$ cat config.mk
export PLATFORM = ihp-sg13g2
export DESIGN_NAME = bus_arbiter
export DESIGN_NICKNAME = d
export VERILOG_FILES = /design/src/rtl/bus_arb_pkg.sv /design/src/rtl/bus_arbiter_rr_pick.sv /design/src/rtl/bus_arbiter.sv
export SDC_FILE = /design/constraint.sdc
export NUM_CORES = 1
export LEC_CHECK = 0
export ABC_AREA = 1
export ABC_CLOCK_PERIOD_IN_PS = 6300
export BUFFER_PORTS_ARGS = -buffer_cell sg13g2_buf_2
export CAP_MARGIN = 10
export CORE_MARGIN = 17
export CORE_UTILIZATION = 63
export CTS_CLUSTER_DIAMETER = 40
export DETAILED_ROUTE_END_ITERATION = 8
export GPL_TIMING_DRIVEN = 0
export PLACE_DENSITY = 0.88
export SLEW_MARGIN = 20
export SYNTH_ARGS = -nofsm -noshare
export SYNTH_HDL_FRONTEND = slang
export SYNTH_HIERARCHICAL = 1
export SYNTH_SLANG_ARGS = --single-unit
$ cat constraint.sdc
create_clock -name clock -period 6.3 [get_ports clock]
set_input_delay 0.945 -clock clock [delete_from_list [all_inputs] [get_ports clock]]
set_output_delay 0.945 -clock clock [all_outputs]
set_load 0.05 [all_outputs]
$ cat src/rtl/bus_arb_pkg.sv
// Shared types and constants for the datapath bus arbiter.
// Select codes from 24 to 31 make the bus mux drive zero, so SEL_IDLE parks the bus.
package bus_arb_pkg;

   localparam int unsigned NREQ_DEF     = 24;
   localparam int unsigned MAX_HOLD_DEF = 8;
   localparam int unsigned SEL_W        = 5;

   localparam logic [SEL_W-1:0] SEL_IDLE = SEL_W'(24);

   typedef enum logic [1:0] {
      IDLE,
      GRANT,
      HANDOFF
   } state_t;

endpackage

$ cat src/rtl/bus_arbiter_rr_pick.sv
// Rotating-priority picker: the first set request at or above ptr wins, wrapping to 0.
// If no request sits at or above ptr, the lowest set bit wins.
module rr_pick
   import bus_arb_pkg::*;
#(
   parameter int unsigned N = NREQ_DEF
) (
   input  logic [N-1:0]     req,
   input  logic [SEL_W-1:0] ptr,
   output logic             valid,
   output logic [SEL_W-1:0] index
);

   always_comb begin
      valid = 1'b0;
      index = '0;
      for (int unsigned j = 0; j < N; j++) begin
         if (!valid && req[j] && (SEL_W'(j) >= ptr)) begin
            valid = 1'b1;
            index = SEL_W'(j);
         end
      end
      for (int unsigned j = 0; j < N; j++) begin
         if (!valid && req[j]) begin
            valid = 1'b1;
            index = SEL_W'(j);
         end
      end
   end

endmodule

$ cat src/rtl/bus_arbiter.sv
// Round-robin owner arbitration for the shared 32-bit bus with bounded hold time.
// grant, select and busy come from one register stage, so they always agree.
module bus_arbiter
   import bus_arb_pkg::*;
#(
   parameter int unsigned NREQ     = NREQ_DEF,
   parameter int unsigned MAX_HOLD = MAX_HOLD_DEF
) (
   input  logic             clock,
   input  logic             clear,
   input  logic [NREQ-1:0]  req,
   output logic [NREQ-1:0]  grant,
   output logic [SEL_W-1:0] select,
   output logic             busy
);

   localparam int unsigned      HOLD_W    = (MAX_HOLD > 1) ? $clog2(MAX_HOLD) : 1;
   localparam logic [HOLD_W-1:0] HOLD_LAST = HOLD_W'(MAX_HOLD - 1);
   localparam logic [SEL_W-1:0]  LAST_IDX  = SEL_W'(NREQ - 1);

   state_t            state, state_d;
   logic [SEL_W-1:0]  ptr, ptr_d;
   logic [SEL_W-1:0]  pick_idx, select_d;
   logic [HOLD_W-1:0] hold_cnt, hold_d;
   logic [NREQ-1:0]   grant_d;
   logic              pick_valid, owner_req, others_req, hold_full;

   assign owner_req  = |(req & grant);
   assign others_req = |(req & ~grant);
   assign hold_full  = (hold_cnt == HOLD_LAST);

   rr_pick #(.N(NREQ)) u_pick (
      .req   (req),
      .ptr   (ptr),
      .valid (pick_valid),
      .index (pick_idx)
   );

   // State and output registers
   always_ff @(posedge clock or posedge clear) begin
      if (clear) begin
         state    <= IDLE;
         ptr      <= '0;
         hold_cnt <= '0;
         grant    <= '0;
         select   <= SEL_IDLE;
         busy     <= 1'b0;
      end else begin
         state    <= state_d;
         ptr      <= ptr_d;
         hold_cnt <= hold_d;
         grant    <= grant_d;
         select   <= select_d;
         busy     <= (state_d == GRANT);
      end
   end

   // Next state: owner keeps the bus until it lets go or its hold budget runs out
   always_comb begin
      state_d = state;
      unique case (state)
         IDLE:    if (pick_valid) state_d = GRANT;
         GRANT: begin
            if (!owner_req)                  state_d = HANDOFF;
            else if (hold_full && others_req) state_d = HANDOFF;
         end
         HANDOFF: state_d = pick_valid ? GRANT : IDLE;
         default: state_d = IDLE;
      endcase
   end

   // Next register values; a new owner is only ever taken from IDLE or HANDOFF
   always_comb begin
      grant_d  = '0;
      select_d = SEL_IDLE;
      ptr_d    = ptr;
      hold_d   = '0;
      if (state_d == GRANT) begin
         if (state == GRANT) begin
            grant_d  = grant;
            select_d = select;
            hold_d   = hold_full ? hold_cnt : hold_cnt + HOLD_W'(1);
         end else begin
            grant_d  = NREQ'(1) << pick_idx;
            select_d = pick_idx;
            ptr_d    = (pick_idx == LAST_IDX) ? '0 : pick_idx + SEL_W'(1);
         end
      end
   end

endmodule

==> results of run 1 <==
==> cell type report <==
class / instances / area share
Multi-Input combinational cell: 351 / 0.4768
Sequential cell: 39 / 0.2978
Timing Repair Buffer: 73 / 0.09813
Inverter: 103 / 0.08824
Clock buffer: 9 / 0.02036
Buffer: 9 / 0.01782
Clock inverter: 1 / 0.0008484
==> logic make-up (layout without fill, tap and decap cells) <==
family                    count (synthesis)  after routing  share of synthesized area
buffers and inverters                   112            195                     0.1204
DFF                                      39             39                     0.3382
xor gates and xnor gates                  1              1                   0.002569
and+or+nand+nor                         274            274                     0.4069
AOI/OAI and AO/OA                        76             76                     0.1320
==> flip-flops by register name (all words and copies together), names as in the netlist <==
name,flops
hold_cnt,3
ptr,5
grant,24
select,5
state,2
==> worst max-delay path by stage <==
stage,end,slack (ps)
6_report,grant[23],2320
3_3_place_gp,grant[23],2300
3_5_place_dp,grant[23],2170
5_1_grt,grant[23],2020
2_1_floorplan,grant[23],2900
4_1_cts,grant[23],2400
==> metrics by stage <==
step | std cells | power, µW
final | 585 | 1048
after detailed placement | 575 | 931.8
after global routing | 585 | 1106
after global placement | 557 | 898.4
after floorplan | 502 | 774.6
after CTS | 585 | 1042
==> per-layer routing <==
layer   vias up  track usage  part of all wire
Metal5        -            0            0.0023
Metal4        8      0.01328              0.13
Metal3      274       0.1655              0.40
Metal2     1659       0.3227              0.47
Metal1     1816            -                 -
==> power breakdown <==
group          switching [µW]  total, µW  internal (µW)
clock                    54.9        108           52.8
sequential               27.1        442            415
combinational             350        498            148
==> placed cells by master (no fill, tap or decap), types with 7 or more instances in the layout <==
cell and count:
buf_1 23, nand4_1 19, nor3_1 26, dfrbpq_1 39, a21oi_1 20, o21ai_1 43
buf_4 10, inv_1 103, nor2_1 47, and2_1 7, nand2_1 112, nand3_1 30
buf_2 57
==> worst register-to-register path: cells and delay by family, from the launching register on <==
kind	cells	stage delay, ps
AO/OA/AOI/OAI	1	180
buffers and inverters	4	570
flip-flops	1	290
AND/OR/NAND/NOR	19	2630
==> run metrics, run 1 <==
row count 24; GRT Overall Usage 0.1201; CTS H-tree lvls 3; NumNets Final 612; Synthesized Nets 528; clock tree buffer depth 2; GRT Residual Overflow 0; setup TNS 0 ps; pwr dens 163.3 nW/µm²; die area 16560 µm²; fillcell total approximately 430; reg2reg start ptr[4]; Worst R2R End grant[23]; # setup viols final 0; Max VDD drop between 3 and 4 mV; R2R setup slack around 2500 ps; Die H 128.7 µm; Die X 128.7 µm; wire per inst 24.05 µm; crit path cell chain buf_2 > inv_1 > nor3_1 > nand2_2 > nand2_2 > nor2_2 > nand3_1 > a221oi_1 > nand4_1 > nor3_2 > nand4_1 > nor3_2 > nand4_1 > nor3_2 > nand3_1 > nor2_2 > nand3_1 > nand3_1 > inv_1 > nor2_1 > inv_1 > nor2_1 > nand4_1 > nand2_1; TritonCTS clock tree built; routed vias about 3800; HP Start select[1]; placed cell areas 6280 µm²; hold buffers post-CTS 0; max_slew headroom 0.8705; Final Cycle Share 0.6319; n_taps 0; largest net degree at the start of global routing 9; CTS clk-pin slew, worst paths 40 ps; Leakage 0.1621 µW; max-cap viol count 0; Root Buffer buf_4; Post-CTS Setup Inserts 0; Critical Path Fanout Max 7; Mean Syn Cell Area 11.26 µm²; first-pass GRT wire length approximately 22 mm; Unique masters post-synth 30; WHS Endpoint select[1]; cts bufs inserted 9; Max Transition Viols Final 0; Post-Synthesis Cells 502; CTS resizes 0; multi-input logic area between 3000 and 4000 µm²; Routed Metal4 length roughly 1.8 mm; hold_ws 301.0 ps; CP top delay family simple AND/OR/NAND/NOR gates; top-count cell post-synth nand2_1; Final min period about 4000 ps; Initial Util 0.6620; synthesized area 5650 µm²; clock skew 7.274 ps; hold path cells 2; crit path launch req[0]; critical path depth in cells 24; top cell type's share of synthesized area 0.3382; path type of the worst setup path primary input to flop; clk sinks 39; flops & latches, synth 39; Core Util, Final 0.7517; DRT antenna net count 0; reg2reg path depth 24; CP required 6410 ps; status finished clean; WL final roughly 14 mm; Metal2 wire length 6.623 mm; core area 8535 µm²; 1st-iter DRT viols 398; synth top area cells dfrbpq_1 (34%), nand2_1 (14%), inv_1 (9.8%), o21ai_1 (6.9%), nor2_1 (6.0%); pre-CTS WS 2173 ps; Worst setup EP type flop; Worst path slowest cell nand4_1; routed vias/inst ~6.4; WL Metal3 5.583 mm; ys flop type dfrbpq_1; DRT Pass-1 Iters 5; CP arrival roughly 4100 ps; unrepaired setup endpoints after global routing false; IO Count 56; Routability Congestion 0.4926; antenna violations before repair 0; Startpoint Class primary input; Fmax 251.2 MHz; share of cells above drive strength 1 0.1453; Port Buffers 55; ANT cells 0; Final Instance Area approximately 6400 µm²; Syn. warnings 4; max-fanout violation count 0; critical path's largest stage delay 220 ps; Slew @ Worst Pin 324.6 ps; Worst-Skew Late Latency 220 ps; FF+latch area 1911 µm²; cell taking the most area after synthesis dfrbpq_1; # DRC 0; DPL Wire Length about 12 mm; Seq/Total Area, Yosys 0.3382; vias in the first global route approximately 3500; buffers and inverters on the worst path 4; final worst slack 2319 ps; top post-synthesis cells by count nand2_1 (112), inv_1 (102), nor2_1 (47), o21ai_1 (43), dfrbpq_1 (39); Worst Hold Class flop to flop; Syn-to-layout area delta 13.55%; Final Hold Viols 0
(Power assumes the default switching activity.)
==> inputs of run 2 (changes only) <==
--- a/config.mk
+++ b/config.mk
@@ -6,15 +6,15 @@
 export NUM_CORES = 1
 export LEC_CHECK = 0
 export ABC_AREA = 1
-export ABC_CLOCK_PERIOD_IN_PS = 6300
+export ABC_CLOCK_PERIOD_IN_PS = 4000
 export BUFFER_PORTS_ARGS = -buffer_cell sg13g2_buf_2
 export CAP_MARGIN = 10
 export CORE_MARGIN = 17
-export CORE_UTILIZATION = 63
+export CORE_UTILIZATION = 58
 export CTS_CLUSTER_DIAMETER = 40
 export DETAILED_ROUTE_END_ITERATION = 8
 export GPL_TIMING_DRIVEN = 0
-export PLACE_DENSITY = 0.88
+export PLACE_DENSITY = 0.82
 export SLEW_MARGIN = 20
 export SYNTH_ARGS = -nofsm -noshare
 export SYNTH_HDL_FRONTEND = slang
==> constraint.sdc (replaced) <==
create_clock -name clock -period 4 [get_ports clock]
set_input_delay 0.6 -clock clock [delete_from_list [all_inputs] [get_ports clock]]
set_output_delay 0.6 -clock clock [all_outputs]
set_load 0.05 [all_outputs]
==> run metrics, run 2 (synthesis gave the netlist of run 1 again) <==
Metal2 wire length 6.345 mm (was 6.623 mm); NumNets Final 613 (was 612); clk sinks 39 (unchanged); Syn-to-layout area delta 13.74% (was 13.55%); antenna violations before repair 0 (unchanged); clock skew 6.290 ps (was 7.274 ps); CTS H-tree lvls 3 (unchanged); cts bufs inserted 9 (unchanged); row count 25 (was 24); Top Registers grant x24, ptr x5, select x5 (unchanged); setup TNS 0 ps (unchanged); Initial Util 0.6076 (was 0.6620); Port Buffers 55 (unchanged); WL Metal3 6.346 mm (was 5.583 mm); WL final 13.85 mm (was 14.07 mm); max-fanout violation count 0 (unchanged); routed vias/inst 6.312 (was 6.422); hold path cells 2 (unchanged); CTS clk-pin slew, worst paths 40 ps (about the same); DRT Pass-1 Iters 5 (unchanged); FF+latch area 1911 µm² (unchanged); fillcell total 527 (was 427); IO Count 56 (unchanged); wire per inst 23.63 µm (was 24.05 µm); GRT Overall Usage 0.1086 (was 0.1201); Max VDD drop 3.306 mV (was 3.477 mV); share of cells above drive strength 1 0.1485 (was 0.1453); reg2reg start ptr[4] (unchanged); first-pass GRT wire length 21.66 mm (was 22.02 mm); hold_ws 297.1 ps (was 301.0 ps); Routability Congestion 0.4839 (was 0.4926); DRT antenna net count 0 (unchanged); Max Used Layer Metal5 (unchanged); max-cap viol count 0 (unchanged); Slew @ Worst Pin 339.7 ps (was 324.6 ps); Worst setup EP type flop (unchanged); n_taps 0 (unchanged); DPL Wire Length 11.61 mm (was 11.83 mm); core area 9299 µm² (was 8535 µm²); max_slew headroom 0.8645 (was 0.8705); Worst-Skew Late Latency 230 ps (was 220 ps); Die X 132.7 µm (was 128.7 µm); # DRC 0 (unchanged); CP arrival 3830 ps (was 4090 ps); reg2reg path depth 25 (was 24); Fmax 268.3 MHz; crit path launch ptr[4] (was req[0]); max reg flops 24 (unchanged); ANT cells 0 (unchanged); Root Buffer buf_4 (unchanged); GRT Residual Overflow 0 (unchanged); vias in the first global route 3509 (was 3481); Max Transition Viols Final 0 (unchanged); HP Start hold_cnt[2] (was select[1]); Final Hold Viols 0 (unchanged); status finished clean (unchanged); TritonCTS clock tree built (unchanged); R2R setup slack 270 ps (was 2520 ps); Final Cycle Share 0.9319; CP required 4110 ps (was 6410 ps); commonest non-fill, non-tap cell in the layout nand2_1 (unchanged); Final min period 3728 ps; largest net degree at the start of global routing 9 (unchanged); Critical Path Fanout Max 8 (was 7); clock tree buffer depth 2 (unchanged); pre-CTS WS 270.8 ps (was 2173 ps); Leakage 0.2027 µW (was 0.1621 µW); multi-input logic area 3059 µm² (unchanged); WHS Endpoint hold_cnt[2] (was select[1]); 1st-iter DRT viols 310 (was 398); # setup viols final 0 (unchanged); Worst R2R End grant[23] (unchanged); Die H 132.7 µm (was 128.7 µm); pwr dens 256.4 nW/µm² (was 163.3 nW/µm²); Most flops, register grant (unchanged); path type of the worst setup path flop to flop (was primary input to flop); die area 17610 µm² (was 16560 µm²); most frequent cells in the layout nand2_1 (112), inv_1 (102), buf_2 (58), nor2_1 (47), o21ai_1 (43) (was nand2_1 (112), inv_1 (103), buf_2 (57), nor2_1 (47), o21ai_1 (43)); routed vias 3699 (was 3757); final worst slack 272.5 ps (was 2319 ps); Routed Metal4 length 1.105 mm (was 1.826 mm); Worst Hold Class flop to flop (unchanged); Tot Pwr 1648 µW (was 1048 µW); Startpoint Class flop (was primary input)
[run 2: power breakdown]
part	total (µW)	switching, µW	internal [µW]
clock	169	85.9	83.1
combinational	784	551	233
sequential	694	40.1	654
[run 2: worst max-delay path: stages (launching register included)]
cell and delay [ps]:
dfrbpq_1 290, buf_16 120, buf_1 180, nor2_2 120, nand3_1 80, nand2_2 80, nor2_2 90, nand3_1 110
a221oi_1 170, nand4_1 220, nor3_2 120, nand4_1 120, buf_2 120, nor3_2 110, nand4_1 190, nor3_2 190
nand3_1 170, nor2_2 100, nand3_1 130, nand3_1 120, nand2_1 170, nor2_1 140, inv_1 90, nor2_1 150
nand4_1 170, nand2_1 60
[run 2: repair_timing]
| action | 4_1_cts | 5_1_grt |
|---|---|---|
| setup endpoints to repair | 0 | 2 |
| setup buffers | 0 | 1 |
| hold buffers | 0 | 0 |
| gates resized for setup | 0 | 1 |
[run 2: layout make-up]
class / instances / share of cell area
clock inverters: 1 / 0.0008470
clock buffers: 9 / 0.02033
multi-input cells: 351 / 0.4760
plain buffers: 9 / 0.01779
flip-flops and latches: 39 / 0.2973
inverters: 103 / 0.08837
repair buffers: 74 / 0.09938
[run 2: worst max-delay path by stage]
stage,endpoint,slack (ps),cells after the start
final,grant[23],270,25
after global placement,grant[23],390,24
after global routing,grant[23],-10,25
after CTS,grant[23],310,24
after floorplan,grant[23],950,23
after detailed placement,grant[23],270,24
[run 2: stage by stage]
stage | cell area (µm²) | cells | utilization
after floorplan | 5650 | 502 | -
after global placement | 6149 | 557 | 0.6613
after detailed placement | 6280 | 575 | 0.6753
after CTS | 6416 | 585 | 0.6900
after global routing | 6427 | 586 | 0.6911
final | 6427 | 586 | 0.6911
[run 2: layer usage]
layer,global-route usage,vias to the layer above
Metal2,0.2692,1682
Metal3,0.1744,194
Metal4,0.002128,6
Metal5,0,-
Metal1,-,1817
==> inputs of run 3 (changes only) <==
--- a/config.mk
+++ b/config.mk
@@ -5,7 +5,6 @@
 export SDC_FILE = /design/constraint.sdc
 export NUM_CORES = 1
 export LEC_CHECK = 0
-export ABC_AREA = 1
 export ABC_CLOCK_PERIOD_IN_PS = 4000
 export BUFFER_PORTS_ARGS = -buffer_cell sg13g2_buf_2
 export CAP_MARGIN = 10
==> run metrics, run 3 <==
Startpoint Class primary input (was flop); Inst Count DP 525 (was 575); DRT Pass-1 Iters 5 (unchanged); clock tree buffer depth 2 (unchanged); Final Hold Viols 0 (unchanged); Post-Synthesis Cells 441 (was 502); Routed Metal4 length 1.806 mm (was 1.105 mm); Max Used Layer Metal5 (unchanged); clk sinks 39 (unchanged); NumNets Final 562 (was 613); routed vias 3798 (was 3699); critical path's largest stage delay 220 ps (was 290 ps); top post-synthesis cells by count o21ai_1 (72), nand3_1 (47), nand2_1 (44), dfrbpq_1 (39), nand2b_1 (25) (was nand2_1 (112), inv_1 (102), nor2_1 (47), o21ai_1 (43), dfrbpq_1 (39)); Port Buffers 55 (unchanged); Root Buffer buf_4 (unchanged); Final Cycle Share 0.6984 (was 0.9319); cell taking the most area after synthesis dfrbpq_1 (unchanged); Worst-Skew Late Latency 230 ps (about the same); TritonCTS clock tree built (unchanged); Die H 133.6 µm (was 132.7 µm); hold buffers post-CTS 0 (unchanged); 1st-iter DRT viols 477 (was 310); ANT cells 0 (unchanged); status finished clean (unchanged); Max VDD drop 7.091 mV (was 3.306 mV); Worst path slowest cell nor2b_1 (was dfrbpq_1); Top Registers grant x24, ptr x5, select x5 (unchanged); Fmax 358.0 MHz (was 268.3 MHz); unrepaired setup endpoints after global routing false; wire per inst 28.19 µm (was 23.63 µm); crit path cell chain buf_2 > buf_2 > buf_1 > or2_1 > a21oi_1 > o21ai_1 > a21oi_2 > nand3_1 > o21ai_1 > or4_1 > buf_1 > buf_1 > nor2b_1 > and2_1 > nand4_1 > o21ai_1; antenna violations before repair 0 (unchanged); setup TNS 0 ps (unchanged); max-fanout violation count 0 (unchanged); Seq/Total Area, Yosys 0.3324 (was 0.3382); largest net degree at the start of global routing 9 (unchanged); Syn. warnings 4 (unchanged); n_taps 0 (unchanged); CTS H-tree lvls 3 (unchanged); synthesized area 5748 µm² (was 5650 µm²); CTS clk-pin slew, worst paths 40 ps (about the same); Max Transition Viols Final 0 (unchanged); commonest non-fill, non-tap cell in the layout o21ai_1 (was nand2_1); Slew @ Worst Pin 492.5 ps (was 339.7 ps); GRT Overall Usage 0.1157 (was 0.1086); top-count cell post-synth o21ai_1 (was nand2_1); max reg flops 24 (unchanged); Worst setup EP type flop (unchanged); IO Count 56 (unchanged); placed cell areas 6457 µm² (was 6280 µm²); CP arrival 2890 ps (was 3830 ps); pwr dens 281.7 nW/µm² (was 256.4 nW/µm²); # DRC 0 (unchanged); Unique masters post-synth 34 (was 30); GRT Residual Overflow 0 (unchanged); DPL Wire Length 12.27 mm (was 11.61 mm); WL final 15.08 mm (was 13.85 mm); Leakage 0.2017 µW (was 0.2027 µW); Post-Layout Cell Count 535 (was 586); die area 17840 µm² (was 17610 µm²); WL Metal3 5.915 mm (was 6.346 mm); Most flops, register grant (unchanged); path type of the worst setup path primary input to flop (was flop to flop); row count 25 (unchanged); Mean Syn Cell Area 13.03 µm² (was 11.26 µm²); Routability Congestion 0.5407 (was 0.4839); max-cap viol count 0 (unchanged); Post-CTS Setup Inserts 0 (unchanged); # setup viols final 0 (unchanged); Synthesized Nets 467 (was 528); cts bufs inserted 9 (unchanged); fillcell total 506 (was 527); clock skew 4.739 ps (was 6.290 ps); Syn-to-layout area delta 14.71% (was 13.74%); Initial Util 0.6151 (was 0.6076); CP required 4090 ps (was 4110 ps); CTS resizes 0 (unchanged); DRT antenna net count 0 (unchanged); Final Instance Area 6594 µm² (was 6427 µm²); most frequent cells in the layout o21ai_1 (72), buf_2 (57), nand3_1 (47), nand2_1 (44), buf_1 (41) (was nand2_1 (112), inv_1 (102), buf_2 (58), nor2_1 (47), o21ai_1 (43)); routed vias/inst 7.099 (was 6.312); Critical Path Fanout Max 8 (unchanged); Metal2 wire length 7.342 mm (was 6.345 mm); first-pass GRT wire length 23.32 mm (was 21.66 mm); core area 9344 µm² (was 9299 µm²); synth top area cells dfrbpq_1 (33%), o21ai_1 (11%), nand3_1 (7.4%), nand2_1 (5.6%), nand2b_1 (3.9%) (was dfrbpq_1 (34%), nand2_1 (14%), inv_1 (9.8%), o21ai_1 (6.9%), nor2_1 (6.0%)); max_slew headroom 0.8036 (was 0.8645); flops & latches, synth 39 (unchanged); share of cells above drive strength 1 0.1626 (was 0.1485); top cell type's share of synthesized area 0.3324 (was 0.3382); Worst Hold Class flop to flop (unchanged); ys flop type dfrbpq_1 (unchanged); Die X 133.6 µm (was 132.7 µm); vias in the first global route 3557 (was 3509); Final min period 2794 ps (was 3728 ps)
==> run 3: cell types whose count changed in the layout (fill, tap and decap cells not counted), sizes merged, moves of 19 or more <==
cell | before | now
nand2 | 116 | 45
nand2b | 6 | 25
nor2 | 52 | 20
o21ai | 43 | 72
inv | 104 | 23
buf | 92 | 116
==> run 3: critical path: cells and delay by family <==
family,cells,cell delay (ps)
and+or+nand+nor,6,1020
AOI/OAI and AO/OA,5,670
buffers and inverters,5,560
==> run 3: cell families (layout without fill, tap and decap cells) <==
family,after synthesis,count (layout),share of synthesized area
AND/OR/NAND/NOR,224,224,0.3602
AO/OA/AOI/OAI,132,132,0.2288
buffers and inverters,45,139,0.07608
XOR/XNOR,1,1,0.002526
flip-flops,39,39,0.3324
==> run 3: cell type report <==
cell class,instances,area [µm²],share of cell area
plain buffers,23,317.5,0.04816
clock buffers,9,130.6,0.01981
clock inverters,1,5.443,0.0008255
inverters,22,119.8,0.01816
multi-input cells,357,3400,0.5157
flip-flops and latches,39,1911,0.2898
repair buffers,84,709.4,0.1076
==> run 3: worst paths after layout <==
check / startpoint / endpoint / slack (ps) / depth (start not counted)
setup / recovery: req[6] / grant[21] / 1210 / 16
hold / removal: select[2] / select[2] / 310 / 2
setup reg to reg: ptr[1] / grant[21] / 1220 / 15
min in group asynchronous: clear / grant[18] / 760 / 3
max in group asynchronous: clear / grant[22] / 2670 / 5
hold reg to reg: select[2] / select[2] / 310 / 2
==> run 3: where the power goes <==
part           switching (µW)  internal, µW  total (µW)
registers                58.4           662         721
clock network            87.3          83.2         171
logic                     653           313         966
total                     799          1060        1860
==> run 3: layer usage <==
metal,GRT usage,vias to the layer above
Metal1,-,1819
Metal2,0.3064,1720
Metal3,0.1550,253
Metal4,0.02286,6
Metal5,0,-
==> run 3: through the flow <==
| stage | setup slack [ps] | power [µW] | util | hold WS [ps] |
|---|---|---|---|---|
| after floorplan | 1722 | 1360 | - | 276.3 |
| after global placement | 1203 | 1595 | 0.6685 | 288.1 |
| after detailed placement | 1068 | 1669 | 0.6911 | 295.6 |
| after CTS | 1292 | 1838 | 0.7056 | 309.8 |
| after global routing | 1037 | 1964 | 0.7056 | 325.4 |
| final | 1206 | 1858 | 0.7056 | 305.2 |
